===== config.mk =====
export PLATFORM = ihp-sg13g2
export DESIGN_NAME = axil_lite_master
export DESIGN_NICKNAME = d
export VERILOG_FILES = /design/src/rtl/axil_lite_master.sv
export SDC_FILE = /design/constraint.sdc
export NUM_CORES = 1
export LEC_CHECK = 0
export BUFFER_PORTS_ARGS = -buffer_cell sg13g2_buf_2
export CAP_MARGIN = 15
export CORE_UTILIZATION = 35
export CTS_BUF_LIST = sg13g2_buf_4 sg13g2_buf_8 sg13g2_buf_16
export DETAILED_ROUTE_END_ITERATION = 8
export SLEW_MARGIN = 15
export SYNTH_ARGS = -nofsm -noshare
export SYNTH_HDL_FRONTEND = slang
export SYNTH_SLANG_ARGS = --single-unit

===== constraint.sdc =====
create_clock -name m1_axi_aclk -period 1.75 [get_ports m1_axi_aclk]
set_clock_uncertainty 0.05 [all_clocks]
set_input_delay 0.525 -clock m1_axi_aclk [delete_from_list [all_inputs] [get_ports m1_axi_aclk]]
set_output_delay 0.525 -clock m1_axi_aclk [all_outputs]
set_load 0.005 [all_outputs]

===== src/rtl/axil_lite_master.sv =====
// axil_lite_master: single-outstanding AXI4-Lite initiator driven by a command/response port
module axil_lite_master #(
    parameter int DATA_WIDTH = 32,
    parameter int ADDR_WIDTH = 8
) (
    input  logic                    m1_axi_aclk,
    input  logic                    m1_axi_aresetn,
    input  logic                    cmd_valid,
    output logic                    cmd_ready,
    input  logic                    cmd_write,
    input  logic [ADDR_WIDTH-1:0]   cmd_addr,
    input  logic [DATA_WIDTH-1:0]   cmd_wdata,
    input  logic [DATA_WIDTH/8-1:0] cmd_wstrb,
    output logic                    rsp_valid,
    input  logic                    rsp_ready,
    output logic                    rsp_write,
    output logic [DATA_WIDTH-1:0]   rsp_rdata,
    output logic                    rsp_err,
    output logic [7:0]              err_count,
    output logic [ADDR_WIDTH-1:0]   m1_axi_awaddr,
    output logic                    m1_axi_awvalid,
    input  logic                    m1_axi_awready,
    output logic [DATA_WIDTH-1:0]   m1_axi_wdata,
    output logic [DATA_WIDTH/8-1:0] m1_axi_wstrb,
    output logic                    m1_axi_wvalid,
    input  logic                    m1_axi_wready,
    input  logic                    m1_axi_bresp,
    input  logic                    m1_axi_bvalid,
    output logic                    m1_axi_bready,
    output logic [ADDR_WIDTH-1:0]   m1_axi_araddr,
    output logic                    m1_axi_arvalid,
    input  logic                    m1_axi_arready,
    input  logic [DATA_WIDTH-1:0]   m1_axi_rdata,
    input  logic                    m1_axi_rresp,
    input  logic                    m1_axi_rvalid,
    output logic                    m1_axi_rready
);
    typedef enum logic [2:0] {IDLE, WR, WR_RESP, RD_ADDR, RD_DATA, RSP} state_t;

    state_t state;
    logic   aw_done;
    logic   w_done;
    logic   aw_next;
    logic   w_next;
    logic   err_sat;

    assign cmd_ready = (state == IDLE) & m1_axi_aresetn;
    assign aw_next   = aw_done | (m1_axi_awvalid & m1_axi_awready);
    assign w_next    = w_done | (m1_axi_wvalid & m1_axi_wready);
    assign err_sat   = (err_count == 8'hFF);

    // Transaction FSM; every AXI and response output is a register
    always_ff @(posedge m1_axi_aclk or negedge m1_axi_aresetn) begin
        if (!m1_axi_aresetn) begin
            state          <= IDLE;
            aw_done        <= 1'b0;
            w_done         <= 1'b0;
            m1_axi_awaddr  <= '0;
            m1_axi_awvalid <= 1'b0;
            m1_axi_wdata   <= '0;
            m1_axi_wstrb   <= '0;
            m1_axi_wvalid  <= 1'b0;
            m1_axi_bready  <= 1'b0;
            m1_axi_araddr  <= '0;
            m1_axi_arvalid <= 1'b0;
            m1_axi_rready  <= 1'b0;
            rsp_valid      <= 1'b0;
            rsp_write      <= 1'b0;
            rsp_rdata      <= '0;
            rsp_err        <= 1'b0;
            err_count      <= '0;
        end else begin
            case (state)
                IDLE: begin
                    if (cmd_valid) begin
                        if (cmd_write) begin
                            m1_axi_awaddr  <= cmd_addr;
                            m1_axi_wdata   <= cmd_wdata;
                            m1_axi_wstrb   <= cmd_wstrb;
                            m1_axi_awvalid <= 1'b1;
                            m1_axi_wvalid  <= 1'b1;
                            aw_done        <= 1'b0;
                            w_done         <= 1'b0;
                            state          <= WR;
                        end else begin
                            m1_axi_araddr  <= cmd_addr;
                            m1_axi_arvalid <= 1'b1;
                            state          <= RD_ADDR;
                        end
                    end
                end
                WR: begin
                    // AW and W complete independently; each valid drops on its own handshake
                    m1_axi_awvalid <= m1_axi_awvalid & ~m1_axi_awready;
                    m1_axi_wvalid  <= m1_axi_wvalid & ~m1_axi_wready;
                    aw_done        <= aw_next;
                    w_done         <= w_next;
                    if (aw_next && w_next) begin
                        m1_axi_bready <= 1'b1;
                        state         <= WR_RESP;
                    end
                end
                WR_RESP: begin
                    if (m1_axi_bvalid) begin
                        m1_axi_bready <= 1'b0;
                        rsp_valid     <= 1'b1;
                        rsp_write     <= 1'b1;
                        rsp_rdata     <= '0;
                        rsp_err       <= m1_axi_bresp;
                        err_count     <= (m1_axi_bresp && !err_sat) ? err_count + 8'd1 : err_count;
                        state         <= RSP;
                    end
                end
                RD_ADDR: begin
                    if (m1_axi_arready) begin
                        m1_axi_arvalid <= 1'b0;
                        m1_axi_rready  <= 1'b1;
                        state          <= RD_DATA;
                    end
                end
                RD_DATA: begin
                    if (m1_axi_rvalid) begin
                        m1_axi_rready <= 1'b0;
                        rsp_valid     <= 1'b1;
                        rsp_write     <= 1'b0;
                        rsp_rdata     <= m1_axi_rdata;
                        rsp_err       <= m1_axi_rresp;
                        err_count     <= (m1_axi_rresp && !err_sat) ? err_count + 8'd1 : err_count;
                        state         <= RSP;
                    end
                end
                RSP: begin
                    if (rsp_ready) begin
                        rsp_valid <= 1'b0;
                        state     <= IDLE;
                    end
                end
                default: state <= IDLE;
            endcase
        end
    end
endmodule


Word level (Yosys, flattened, before mapping)
Index checks and enable logic that the tools add are counted.
{"block": "word_totals", "output_inout_bits": 101, "wordCells": 107, "input_bits": 88, "reg_bits": 105}
{"block": "op_classes", "eq_ne": 16, "n_reduce_logical": 21, "mux": 42, "bitwise_logic": 10, "addsub": 1}
{"cell": "two-way mux 32 bit", "count": 2}
{"cell": "case mux 32 bit (2 select lines)", "count": 1}
{"cell": "two-way mux 8 bit", "count": 4}
{"cell": "!= test 2 bit, second input constant", "count": 10}
{"cell": "two-way mux 3 bit", "count": 6}
{"cell": "case mux 1 bit (2 select lines)", "count": 9}
{"cell": "case mux 3 bit (6 select lines)", "count": 1}
{"cell": "AND reduction 3 bit", "count": 6}
{"cell": "two-way mux 1 bit", "count": 16}
{"cell": "case mux 8 bit (2 select lines)", "count": 1}
{"cell": "nonzero test 2 bit", "count": 5}
{"cell": "adder 8 x 1 -> 8 bit, second input constant", "count": 1}
{"cell": "== test 8 bit, second input constant", "count": 1}
{"cell": "AND reduction 4 bit", "count": 2}
{"cell": "== test 3 x 2 -> 1 bit, second input constant", "count": 2}
{"cell": "== test 3 bit, second input constant", "count": 2}
{"cell": "AND reduction 6 bit", "count": 1}
{"cell": "bitwise AND 1 bit", "count": 5}
{"cell": "AND reduction 5 bit", "count": 1}
{"cell": "== test 3 x 1 -> 1 bit, second input constant", "count": 1}
{"cell": "logical AND 1 bit", "count": 3}
{"cell": "zero test 3 bit", "count": 1}
{"cell": "NOT 1 bit", "count": 3}
{"cell": "case mux 1 bit (3 select lines)", "count": 1}
{"cell": "other kinds (4)", "count": 5}

Logic depth before layout (Yosys ltp)
Gate-level depths: netlist of run 1.
{"block": "logic_depth", "word_depth": 6, "depth_mapped": 9, "ltp_nobuf": 5}

Least setup slack after synthesis of run 1
OpenSTA, ideal clock, no wires.
{"block": "synth_path", "kind": "in2reg", "startpoint": "input m1_axi_rvalid", "endpoint": "register err_count[5]", "path_stages": 5, "setup_slack_ns": 0.365, "t_required_ns": 1.577, "arrival_time_ns": 1.212, "n_path_buf": 0, "setup_ns": 0.123, "cell_sequence": "and2_1 > a22oi_1 > nor4_2 > nand4_1 > xnor2_1"}
{"block": "synth_via", "elab_chain_len": 2}
{"item": "from (decl)", "line": "35", "rtl": "input logic m1_axi_rvalid,"}
{"item": "!= test 2 bit (no line)"}
{"item": "AND reduction 5 bit (no line)"}
{"item": "to (signal assigned)", "line": "110", "rtl": "err_count <= (m1_axi_bresp && !err_sat) ? err_count + 8'd1 : err_count;"}
{"item": "to (signal assigned)", "line": "128", "rtl": "err_count <= (m1_axi_rresp && !err_sat) ? err_count + 8'd1 : err_count;"}
{"item": "to (decl)", "line": "19", "rtl": "output logic [7:0] err_count,"}
Every way passes these cells.
A chain may end at the register's enable or synchronous reset.

Final worst setup path of run 1
{"block": "layout_path", "startpoint": "register state[0]", "endpoint": "output cmd_ready"}
{"block": "layout_via", "elab_chain_len": 2}
{"item": "from (decl)", "line": "40", "rtl": "state_t state;"}
{"item": "from (signal assigned)", "line": "55", "rtl": "state <= IDLE;"}
{"item": "from (signal assigned)", "line": "84", "rtl": "state <= WR;"}
{"item": "from (signal assigned)", "line": "88", "rtl": "state <= RD_ADDR;"}
{"item": "zero test 3 bit", "line": "47", "rtl": "assign cmd_ready = (state == IDLE) & m1_axi_aresetn;"}
{"item": "bitwise AND 1 bit", "line": "47"}
{"item": "to (decl)", "line": "9", "rtl": "output logic cmd_ready,"}
Every way passes these cells.

==> results of run 1 <==
## state kept, by name, indices dropped and copies added, names as in the netlist
register,count
state,3
m1_axi_bready,1
m1_axi_awaddr,8
m1_axi_rready,1
rsp_rdata,32
rsp_valid,1
w_done,1
rsp_err,1
aw_done,1
m1_axi_araddr,8
err_count,8
m1_axi_wvalid,1
m1_axi_wdata,32
m1_axi_arvalid,1
m1_axi_awvalid,1
rsp_write,1
m1_axi_wstrb,4
## kinds of logic after synthesis
logic type / after synthesis / share of synthesized area, %
AND/OR/NAND/NOR: 111 / 11.5
flip-flops: 105 / 64.6
AO/OA/AOI/OAI: 59 / 7.04
multiplexers: 53 / 12.1
buffers and inverters: 31 / 4.08
XOR/XNOR: 4 / 0.729
## cells in the mapped netlist
master	number
sg13g2_a21o_1	6
sg13g2_nor2b_1	4
sg13g2_nor3_1	4
sg13g2_a21oi_1	14
sg13g2_buf_16	1
sg13g2_mux2_1	53
sg13g2_and4_1	1
sg13g2_buf_2	8
sg13g2_buf_8	4
sg13g2_nand3_1	4
sg13g2_dfrbpq_1	105
sg13g2_or2_1	1
sg13g2_xnor2_1	3
sg13g2_nor3_2	2
sg13g2_nand4_1	1
sg13g2_and3_1	3
sg13g2_o21ai_1	37
sg13g2_nor2_1	8
sg13g2_nor4_2	1
sg13g2_xor2_1	1
sg13g2_and2_1	5
sg13g2_inv_1	10
sg13g2_nand2_1	72
sg13g2_a22oi_1	2
sg13g2_nor2b_2	1
sg13g2_nor4_1	1
sg13g2_buf_1	8
sg13g2_nand2b_1	3
## routing by layer
metal   vias up  GRT usage (%)
Metal5        -              0
Metal4        0              0
Metal3       15           11.5
Metal2     1488           15.8
Metal1     1789              -
## how the worst max path moves through the flow
| stage | slack [ns] | startpoint | to | cells after the start |
|---|---|---|---|---|
| 6_report | 0.20 | state[0] | cmd_ready | 4 |
| 3_5_place_dp | 0.16 | m1_axi_aresetn | m1_axi_wdata[17] | 4 |
| 3_3_place_gp | 0.21 | m1_axi_aresetn | m1_axi_wdata[18] | 4 |
| 4_1_cts | 0.18 | state[0] | cmd_ready | 4 |
| 2_1_floorplan | 0.37 | m1_axi_rvalid | err_count[5] | 5 |
| 5_1_grt | 0.1 | state[0] | cmd_ready | 4 |
## through the flow
| step | worst slack (ns) | total power, W |
|---|---|---|
| 3_5_place_dp | 0.164 | 0.00759 |
| 4_1_cts | 0.178 | 0.00968 |
| 3_3_place_gp | 0.208 | 0.00753 |
| 2_1_floorplan | 0.365 | 0.00630 |
| 5_1_grt | 0.0991 | 0.0100 |
| 6_report | 0.197 | 0.00957 |
## critical path, stage by stage (launching register included)
cell and delay (ns):
sg13g2_dfrbpq_1 0.22, sg13g2_nor3_1 0.16, sg13g2_buf_1 0.12, sg13g2_and2_1 0.11, sg13g2_buf_2 0.08
## power by group through the flow
stage | logic (W) | registers [W] | clock network (W)
global placement | 0.00229 | 0.00524 | 0
global route | 0.00253 | 0.00533 | 0.00218
finish | 0.00228 | 0.00524 | 0.00206
detailed placement | 0.00232 | 0.00527 | 0
floorplan | 0.00110 | 0.00520 | 0
CTS | 0.00233 | 0.00525 | 0.00210
## final cells by class
type / count / area share, %
clock buffers: 17 / 7.06
clock inverters: 7 / 0.359
inverters: 10 / 0.513
multi-input cells: 227 / 23.5
flip-flops and latches: 105 / 48.5
repair buffers: 239 / 20.1
==> metrics.txt, run 1 <==
status=finished with violations; failing checks=fanout limit; row cnt=39; die span in x=186 um; Register-to-Register Path Depth=6; clock insertion delay at the later pin of the skew report=0.29 ns; relative slew slack=89.3%; clock share of power=21.5%; post-CTS setup-driven buffer insertion count=0; hold slack=0.234 ns; leakage dissipation=795 nW; die outline area=0.0345 sq mm; combinational group share of total power=23.8%; sum of routed wire length over all layers=17,400 um; endpoint of the most critical register-to-register path=err_count[5]; routed length on Metal4=between 50 and 60 um; total number of yosys warnings=1; total power divided by cell area=902 mW/mm^2; minimum clock period=1.55 ns; Final Hold Viols=0; number of sinks on the clock net=roughly 110; cell taking the most area after synthesis=sg13g2_dfrbpq_1; top-area cell type share of the netlist area=64.6%; Vias per Instance=5.44; Post-layout nets=between 600 and 700; post-synthesis cell count=363; maximum number of pins on one net before global-route repair=17; half-perimeter wire length after detailed placement=14,400 um; cell-internal power=0.00746 W; count of hold-fix buffers inserted at cts=0; cell area after technology mapping=0.00796 sq mm; Fmax=0.644 GHz; area of combinational cells with multiple inputs=between 0.002 and 0.0025 sq mm; Die H=186 um; Storage cell area=around 0.0051 sq mm; clock slew at reported path FFs=0.03 ns; fin. max-slew vios=0; post-route fraction of the period consumed by the critical path=88.7%; switching power as a share of total power=22.0%; Iter 0 DRT Violations=81; global-route congestion overflow total=0; total placed instance area=0.00983 sq mm; R2R Path Start=state[1]; cell depth of the worst min-delay path=2; synth top area cells=sg13g2_dfrbpq_1, sg13g2_mux2_1, sg13g2_nand2_1, sg13g2_o21ai_1, sg13g2_a21oi_1; # diodes=0; final-layout setup total negative slack=0 ns; Final setup violation count=0; Switching Power=0.00211 W; Port Buffer Count=188; CP startpoint kind=flop; Netlist cell types=28; DR pass1 iterations=4; number of maximum-capacitance constraint violations=0; register bit count reported by yosys=105; CTS root buf=sg13g2_buf_8; Worst EP arrival=approximately 0.98 ns; Worst Hold Path EP=rsp_rdata[16]; unrepaired setup endpoints after global routing=false; number of gates given a new drive strength after cts=0; count of fill cells added during filler insertion=1,279; antenna violations before repair=0; Hold Crit Class=reg2reg; number of global-route vias before repair=3,654; peak fanout along the critical path=6; category of the worst setup path capture point=output pin; Core Footprint=0.0221 sq mm; final core utilization=47.9%; count of nets left with antenna violations after detail routing=0; TritonCTS clock tree=done; htree depth=4; amount of wire on Metal3 after detailed routing=8390 um; post-synth net total=451; number of well taps=0; highest-count cells in the layout ignoring fill and taps=sg13g2_buf_2, sg13g2_dfrbpq_1, sg13g2_nand2_1; reg-to-reg slack, setup=0.34 ns; Bufs on Longest Clock Path=2; Avg WL per Cell=roughly 29 um; top layer reached by signal wires=Metal4; fraction of layout instances using a drive strength above 1=roughly 36%; Placed Cells incl. Taps=~580; placer's final routability congestion estimate=0.570; remaining routing DRC violations=0; number of buffers created by CTS=17; Slew @ Worst Pin=about 0.27 ns; worst setup path category=reg2out; Flop pwr share=between 50% and 60%; via count=3,292; number of max-fanout violations in the final report=1; Data required, critical path=1.17 ns; initial core utilization=approximately 36%; most common cell after layout, fill and taps aside=sg13g2_buf_2; routed length on Metal2=8940 um; Worst Min Path Start=rsp_rdata[16]; final standard cell area without fillers=approximately 0.011 sq mm; worst-case vdd ir drop=0.00767 V; overall routing resource usage=~6.7%; relative area change from synthesis to final layout=33.3%; number of primary I/O pins=189; syn avg cell area=21.9 sq um; sequential element share of the synthesized area=64.6%; number of non-filler instances in the completed layout=roughly 610; wire length of the first global-routing pass=26,100 um
(Power assumes the default switching activity.)
==> inputs of run 2 (changes only) <==
CELL_PAD_IN_SITES_DETAIL_PLACEMENT = 0   (was unset)
CELL_PAD_IN_SITES_GLOBAL_PLACEMENT = 1   (was unset)
PLACE_DENSITY_LB_ADDON = 0.1   (was unset)
==> metrics.txt, run 2 (synthesis results as in run 1) <==
leakage dissipation=789 nW (was 795 nW); half-perimeter wire length after detailed placement=14,800 um (was 14,400 um); Fmax=0.651 GHz (was 0.644 GHz); cell chain of the critical path=nor3_1 > and2_1 > buf_2 (was nor3_1 > buf_1 > and2_1 > buf_2); highest-count cells in the layout ignoring fill and taps=sg13g2_buf_2, sg13g2_dfrbpq_1, sg13g2_nand2_1 (unchanged); combinational group share of total power=23.7% (was 23.8%); CP startpoint kind=flop (unchanged); number of maximum-capacitance constraint violations=0 (unchanged); number of buffers created by CTS=17 (unchanged); R2R Path Start=state[2] (was state[1]); final core utilization=48.0% (was 47.9%); reg-to-reg slack, setup=0.35 ns (was 0.34 ns); count of fill cells added during filler insertion=1,307 (was 1,279); # diodes=0 (unchanged); clock slew at reported path FFs=0.03 ns (about the same); total placed instance area=0.00984 sq mm (was 0.00983 sq mm); count of nets left with antenna violations after detail routing=0 (unchanged); CP delay by family, top=simple AND/OR/NAND/NOR gates (unchanged); peak fanout along the critical path=8 (was 6); crit path setup slack, layout=0.214 ns (was 0.197 ns); unrepaired setup endpoints after global routing=false (unchanged); cell-internal power=0.00747 W (was 0.00746 W); worst setup timing slack at the placement stage=0.187 ns (was 0.164 ns); Final Hold Viols=0 (unchanged); overall routing resource usage=7.00% (was 6.72%); Critical Path Sink=cmd_ready (unchanged); Stages on worst setup path=3 (was 4); maximum number of pins on one net before global-route repair=17 (unchanged); Core Footprint=0.0221 sq mm (unchanged); sum of routed wire length over all layers=17,900 um (was 17,400 um); standard cell with the maximum stage delay on the critical path=sg13g2_dfrbpq_1 (unchanged); status=finished with violations (unchanged); number of primary I/O pins=189 (unchanged); Die H=186 um (unchanged); Iter 0 DRT Violations=162 (was 81); via count=3,274 (was 3,292); Avg WL per Cell=29.6 um (was 28.7 um); global-route congestion overflow total=0 (unchanged); number of sinks on the clock net=105 (unchanged); Register-to-Register Path Depth=6 (unchanged); Port Buffer Count=188 (unchanged); number of global-route vias before repair=3,659 (was 3,654); Data required, critical path=1.17 ns (about the same); fraction of layout instances using a drive strength above 1=36.4% (unchanged); relative area change from synthesis to final layout=33.5% (was 33.3%); Final setup violation count=0 (unchanged); htree depth=4 (unchanged); minimum clock period=1.54 ns (was 1.55 ns); number of non-filler instances in the completed layout=605 (unchanged); post-CTS setup-driven buffer insertion count=0 (unchanged); Worst path max stage delay=0.25 ns (was 0.22 ns); row cnt=39 (unchanged); placer's final routability congestion estimate=0.542 (was 0.570); antenna violations before repair=0 (unchanged); CTS root buf=sg13g2_buf_8 (unchanged); die outline area=0.0345 sq mm (unchanged); endpoint of the most critical register-to-register path=err_count[5] (unchanged); Post-layout nets=688 (unchanged); relative slew slack=89.5% (was 89.3%); worst setup path category=reg2out (unchanged); total power divided by cell area=902 mW/mm^2 (about the same); number of max-fanout violations in the final report=1 (unchanged); Storage cell area=0.00514 sq mm (unchanged); area of combinational cells with multiple inputs=0.00249 sq mm (unchanged); Bufs on Longest Clock Path=2 (unchanged); post-route fraction of the period consumed by the critical path=87.8% (was 88.7%); number of well taps=0 (unchanged); count of hold-fix buffers inserted at cts=0 (unchanged); switching power as a share of total power=22.0% (about the same); Worst Setup SP=state[2] (was state[0]); final-layout setup total negative slack=0 ns (unchanged); remaining routing DRC violations=0 (unchanged); Flop pwr share=54.7% (about the same); most common cell after layout, fill and taps aside=sg13g2_buf_2 (unchanged); TritonCTS clock tree=done (unchanged); clock share of power=21.6% (was 21.5%); Placed Cells incl. Taps=581 (unchanged); number of gates given a new drive strength after cts=0 (unchanged); Vias per Instance=5.41 (was 5.44); final standard cell area without fillers=0.0106 sq mm (about the same); Switching Power=0.00211 W (about the same); cell depth of the worst min-delay path=2 (unchanged); worst-case vdd ir drop=0.00514 V (was 0.00767 V); category of the worst setup path capture point=output pin (unchanged); Worst EP arrival=0.96 ns (was 0.98 ns); wire length of the first global-routing pass=26,800 um (was 26,100 um); clock insertion delay at the later pin of the skew report=0.29 ns (about the same); total buffers and inverters traversed by the critical path=1 (was 2); DR pass1 iterations=4 (unchanged); initial core utilization=35.9% (unchanged); failing checks=fanout limit (unchanged); biggest regs=m1_axi_wdata x32, rsp_rdata x32 (unchanged); die span in x=186 um (unchanged); fin. max-slew vios=0 (unchanged); Hold Crit Class=reg2reg (unchanged); Slew @ Worst Pin=0.264 ns (was 0.268 ns)
[run 2: changes by cell type in the layout (fill, tap and decap cells not counted)]
cell          previous run  this run
sg13g2_buf_4             2         5
sg13g2_buf_2           195       192
[run 2: worst min-delay path by stage]
| stage | slack (ns) | endpoint | startpoint |
|---|---|---|---|
| 2_1_floorplan | 0.22 | aw_done | aw_done |
| 3_3_place_gp | 0.22 | rsp_rdata[20] | rsp_rdata[20] |
| 3_5_place_dp | 0.23 | rsp_rdata[20] | rsp_rdata[20] |
| 4_1_cts | 0.24 | rsp_rdata[3] | rsp_rdata[3] |
| 5_1_grt | 0.25 | m1_axi_arvalid | m1_axi_arvalid |
| 6_report | 0.23 | rsp_rdata[3] | rsp_rdata[3] |
[run 2: worst min-delay path, delay by kind of cell, from the launching register on]
kind | cells | cell delay, ns
AO/OA/AOI/OAI | 1 | 0.04
flip-flops | 1 | 0.18
AND/OR/NAND/NOR | 1 | 0.03
[run 2: power groups by stage]
stage | logic (W) | registers, W | clock network (W)
2_1_floorplan | 0.00110 | 0.00520 | 0
3_3_place_gp | 0.00232 | 0.00527 | 0
3_5_place_dp | 0.00231 | 0.00528 | 0
4_1_cts | 0.00233 | 0.00526 | 0.00211
5_1_grt | 0.00253 | 0.00535 | 0.00220
6_report | 0.00227 | 0.00524 | 0.00207
[run 2: layout make-up]
cell class              count  share of cell area [%]
clock buffers              17                    7.05
repair buffers            239                    20.2
flip-flops and latches    105                    48.4
multi-input cells         227                    23.5
inverters                  10                   0.512
clock inverters             7                   0.358
[run 2: layer usage]
layer   up-vias  GRT usage, %  wire length, um
Metal2     1469          16.4             9210
Metal4        0             0              118
Metal5        -             0                0
Metal1     1790             -                -
Metal3       15          12.0             8570
[run 2: through the flow]
stage	power, W	hold slack, ns
floorplan	0.00630	0.215
global placement	0.00759	0.222
detailed placement	0.00760	0.228
CTS	0.00970	0.236
global route	0.0101	0.245
finish	0.00959	0.232
==> inputs of run 3 (changes only) <==
ABC_AREA = 1   (was unset)
GPL_TIMING_DRIVEN = 0   (was unset)
==> metrics.txt, run 3 <==
status=finished with violations (unchanged); failing checks=fanout limit (unchanged); worst-case vdd ir drop=0.00850 V (was 0.00514 V); combinational group share of total power=23.6% (was 23.7%); Core Footprint=0.0222 sq mm (was 0.0221 sq mm); leading cell type by number of instances after synthesis=sg13g2_dfrbpq_1 (unchanged); Register-to-Register Path Depth=8 (was 6); Top FF cell, synth=sg13g2_dfrbpq_1 (unchanged); crit path setup slack, layout=0.110 ns (was 0.214 ns); clock share of power=22.6% (was 21.6%); sum of routed wire length over all layers=19,300 um (was 17,900 um); top-area cell type share of the netlist area=64.3% (was 64.6%); overall routing resource usage=7.37% (was 7.00%); most frequent cells after synthesis=sg13g2_dfrbpq_1, sg13g2_inv_1, sg13g2_o21ai_1 (was sg13g2_dfrbpq_1, sg13g2_nand2_1, sg13g2_mux2_1); DR pass1 iterations=4 (unchanged); Worst EP arrival=1.06 ns (was 0.96 ns); highest-count cells in the layout ignoring fill and taps=sg13g2_buf_2, sg13g2_dfrbpq_1, sg13g2_inv_1 (was sg13g2_buf_2, sg13g2_dfrbpq_1, sg13g2_nand2_1); register bit count reported by yosys=105 (unchanged); Worst Hold Path EP=m1_axi_araddr[5] (was rsp_rdata[3]); peak fanout along the critical path=8 (unchanged); wire length of the first global-routing pass=28,100 um (was 26,800 um); clock insertion delay at the later pin of the skew report=0.30 ns (was 0.29 ns); half-perimeter wire length after detailed placement=15,300 um (was 14,800 um); number of sinks on the clock net=105 (unchanged); initial core utilization=36.0% (was 35.9%); via count=3,625 (was 3,274); total placed instance area=0.00999 sq mm (was 0.00984 sq mm); antenna violations before repair=0 (unchanged); count of nets left with antenna violations after detail routing=0 (unchanged); number of primary I/O pins=189 (unchanged); number of buffers created by CTS=17 (unchanged); Die H=186 um (about the same); Iter 0 DRT Violations=174 (was 162); Vias per Instance=5.43 (was 5.41); Switching Power=0.00210 W (was 0.00211 W); Flop pwr share=53.8% (was 54.7%); syn avg cell area=19.5 sq um (was 21.9 sq um); number of max-fanout violations in the final report=1 (unchanged); category of the worst setup path capture point=output pin (unchanged); relative area change from synthesis to final layout=35.6% (was 33.5%); unrepaired setup endpoints after global routing=false (unchanged); Port Buffer Count=188 (unchanged); maximum number of pins on one net before global-route repair=17 (unchanged); final standard cell area without fillers=0.0109 sq mm (was 0.0106 sq mm); leakage dissipation=776 nW (was 789 nW); Avg WL per Cell=28.8 um (was 29.6 um); Final Hold Viols=0 (unchanged); endpoint of the most critical register-to-register path=m1_axi_wdata[20] (was err_count[5]); cell depth of the worst min-delay path=2 (unchanged); die span in x=186 um (about the same); clock slew at reported path FFs=0.03 ns (about the same); number of well taps=0 (unchanged); hold slack=0.240 ns (was 0.232 ns); cell area after technology mapping=0.00800 sq mm (was 0.00796 sq mm); most common cell after layout, fill and taps aside=sg13g2_buf_2 (unchanged); Data required, critical path=1.17 ns (about the same); cell-internal power=0.00713 W (was 0.00747 W); Final setup violation count=0 (unchanged); post-route fraction of the period consumed by the critical path=93.7% (was 87.8%); final-layout setup total negative slack=0 ns (unchanged); total power divided by cell area=850 mW/mm^2 (was 902 mW/mm^2); minimum clock period=1.64 ns (was 1.54 ns); total number of yosys warnings=1 (unchanged); fin. max-slew vios=0 (unchanged); Worst Min Path Start=m1_axi_araddr[5] (was rsp_rdata[3]); CTS root buf=sg13g2_buf_8 (unchanged); remaining routing DRC violations=0 (unchanged); number of maximum-capacitance constraint violations=0 (unchanged); placer's final routability congestion estimate=0.530 (was 0.542); row cnt=39 (unchanged); CP startpoint kind=input pin (was flop); R2R Path Start=state[0] (was state[2]); synth top area cells=sg13g2_dfrbpq_1, sg13g2_mux2_1, sg13g2_o21ai_1, sg13g2_nand3_1, sg13g2_inv_1 (was sg13g2_dfrbpq_1, sg13g2_mux2_1, sg13g2_nand2_1, sg13g2_o21ai_1, sg13g2_a21oi_1); die outline area=0.0347 sq mm (was 0.0345 sq mm); fraction of layout instances using a drive strength above 1=33.7% (was 36.4%); count of hold-fix buffers inserted at cts=0 (unchanged); # diodes=0 (unchanged); switching power as a share of total power=22.8% (was 22.0%); Hold Crit Class=reg2reg (unchanged); Slew @ Worst Pin=0.258 ns (was 0.264 ns); Fmax=0.610 GHz (was 0.651 GHz); number of global-route vias before repair=4,010 (was 3,659); cell taking the most area after synthesis=sg13g2_dfrbpq_1 (unchanged); Post-layout nets=751 (was 688); worst setup path category=in2out (was reg2out); TritonCTS clock tree=done (unchanged); htree depth=4 (unchanged); Bufs on Longest Clock Path=2 (unchanged); biggest regs=m1_axi_wdata x32, rsp_rdata x32 (unchanged); relative slew slack=89.7% (was 89.5%); post-synth net total=499 (was 451); worst setup timing slack at the placement stage=-0.182 ns (was 0.187 ns); reg-to-reg slack, setup=0.14 ns (was 0.35 ns); global-route congestion overflow total=0 (unchanged); sequential element share of the synthesized area=64.3% (was 64.6%); Netlist cell types=22 (was 28); post-synthesis cell count=411 (was 363)
-- run 3: cell types whose count changed in the layout (fill, tap and decap cells not counted), sizes merged, moves of 2 or more --
cell and change:
inv +49, nand3 +42, nand2 -31, mux2 -17, buf +12, o21ai +11
and2 -5, nor2 +4, and3 -3, a21oi +2, nor4 -2
-- run 3: repair_timing --
| item | in CTS | in global routing |
|---|---|---|
| pin swaps | 0 | 2 |
| endpoints found under the setup margin | 1 | 35 |
| setup buffers | 0 | 6 |
| resized for setup | 2 | 5 |
-- run 3: power by group through the flow --
stage	clock [W]	combinational, W	sequential (W)
final	0.00209	0.00217	0.00497
after global routing	0.00222	0.00243	0.00505
after CTS	0.00213	0.00221	0.00498
after detailed placement	0	0.00220	0.00499
after global placement	0	0.00212	0.00499
after floorplan	0	0.000975	0.00497
-- run 3: cell type report --
type,instances,area [sq um]
Timing Repair Buffer,233,2060
Inverter,59,323
Sequential cell,105,5140
Multi-Input combinational cell,229,2390
Buffer,18,142
Clock inverter,7,38.1
Fill cell,1311,11400
Clock buffer,17,749
-- run 3: per-layer routing --
layer	track usage, %	routed length (um)	up-vias
Metal1	-	-	1947
Metal3	12.5	9180	13
Metal4	0	53	0
Metal2	17.5	10000	1665
Metal5	0	0	-
-- run 3: worst max-delay path by stage --
stage / startpoint / cells past startpoint / endpoint
2_1_floorplan: cmd_write / 5 / m1_axi_wdata[11]
3_3_place_gp: m1_axi_aresetn / 3 / cmd_ready
3_5_place_dp: cmd_write / 8 / m1_axi_wdata[20]
4_1_cts: m1_axi_aresetn / 5 / cmd_ready
5_1_grt: state[2] / 11 / rsp_rdata[15]
6_report: m1_axi_aresetn / 5 / cmd_ready
-- run 3: cell families (layout without fill, tap and decap cells) --
kind of cell | Yosys count | in the layout | synth area share (%)
muxes | 36 | 36 | 8.17
DFF | 105 | 105 | 64.3
and+or+nand+nor | 116 | 116 | 12.4
buffers and inverters | 77 | 334 | 5.81
AOI/OAI and AO/OA | 73 | 73 | 8.62
xor gates and xnor gates | 4 | 4 | 0.726
-- run 3: worst max-delay path, stage by stage --
cell            delay [ns]
sg13g2_buf_2          0.07
sg13g2_buf_1          0.14
sg13g2_buf_8          0.13
sg13g2_nor2b_1        0.10
sg13g2_buf_2          0.10
-- run 3: stage by stage --
stage	instances	total power, W	util [%]
2_1_floorplan	411	0.00595	-
3_3_place_gp	599	0.00711	43.7
3_5_place_dp	638	0.00720	45.0
4_1_cts	662	0.00932	48.5
5_1_grt	668	0.00971	48.8
6_report	668	0.00923	48.8
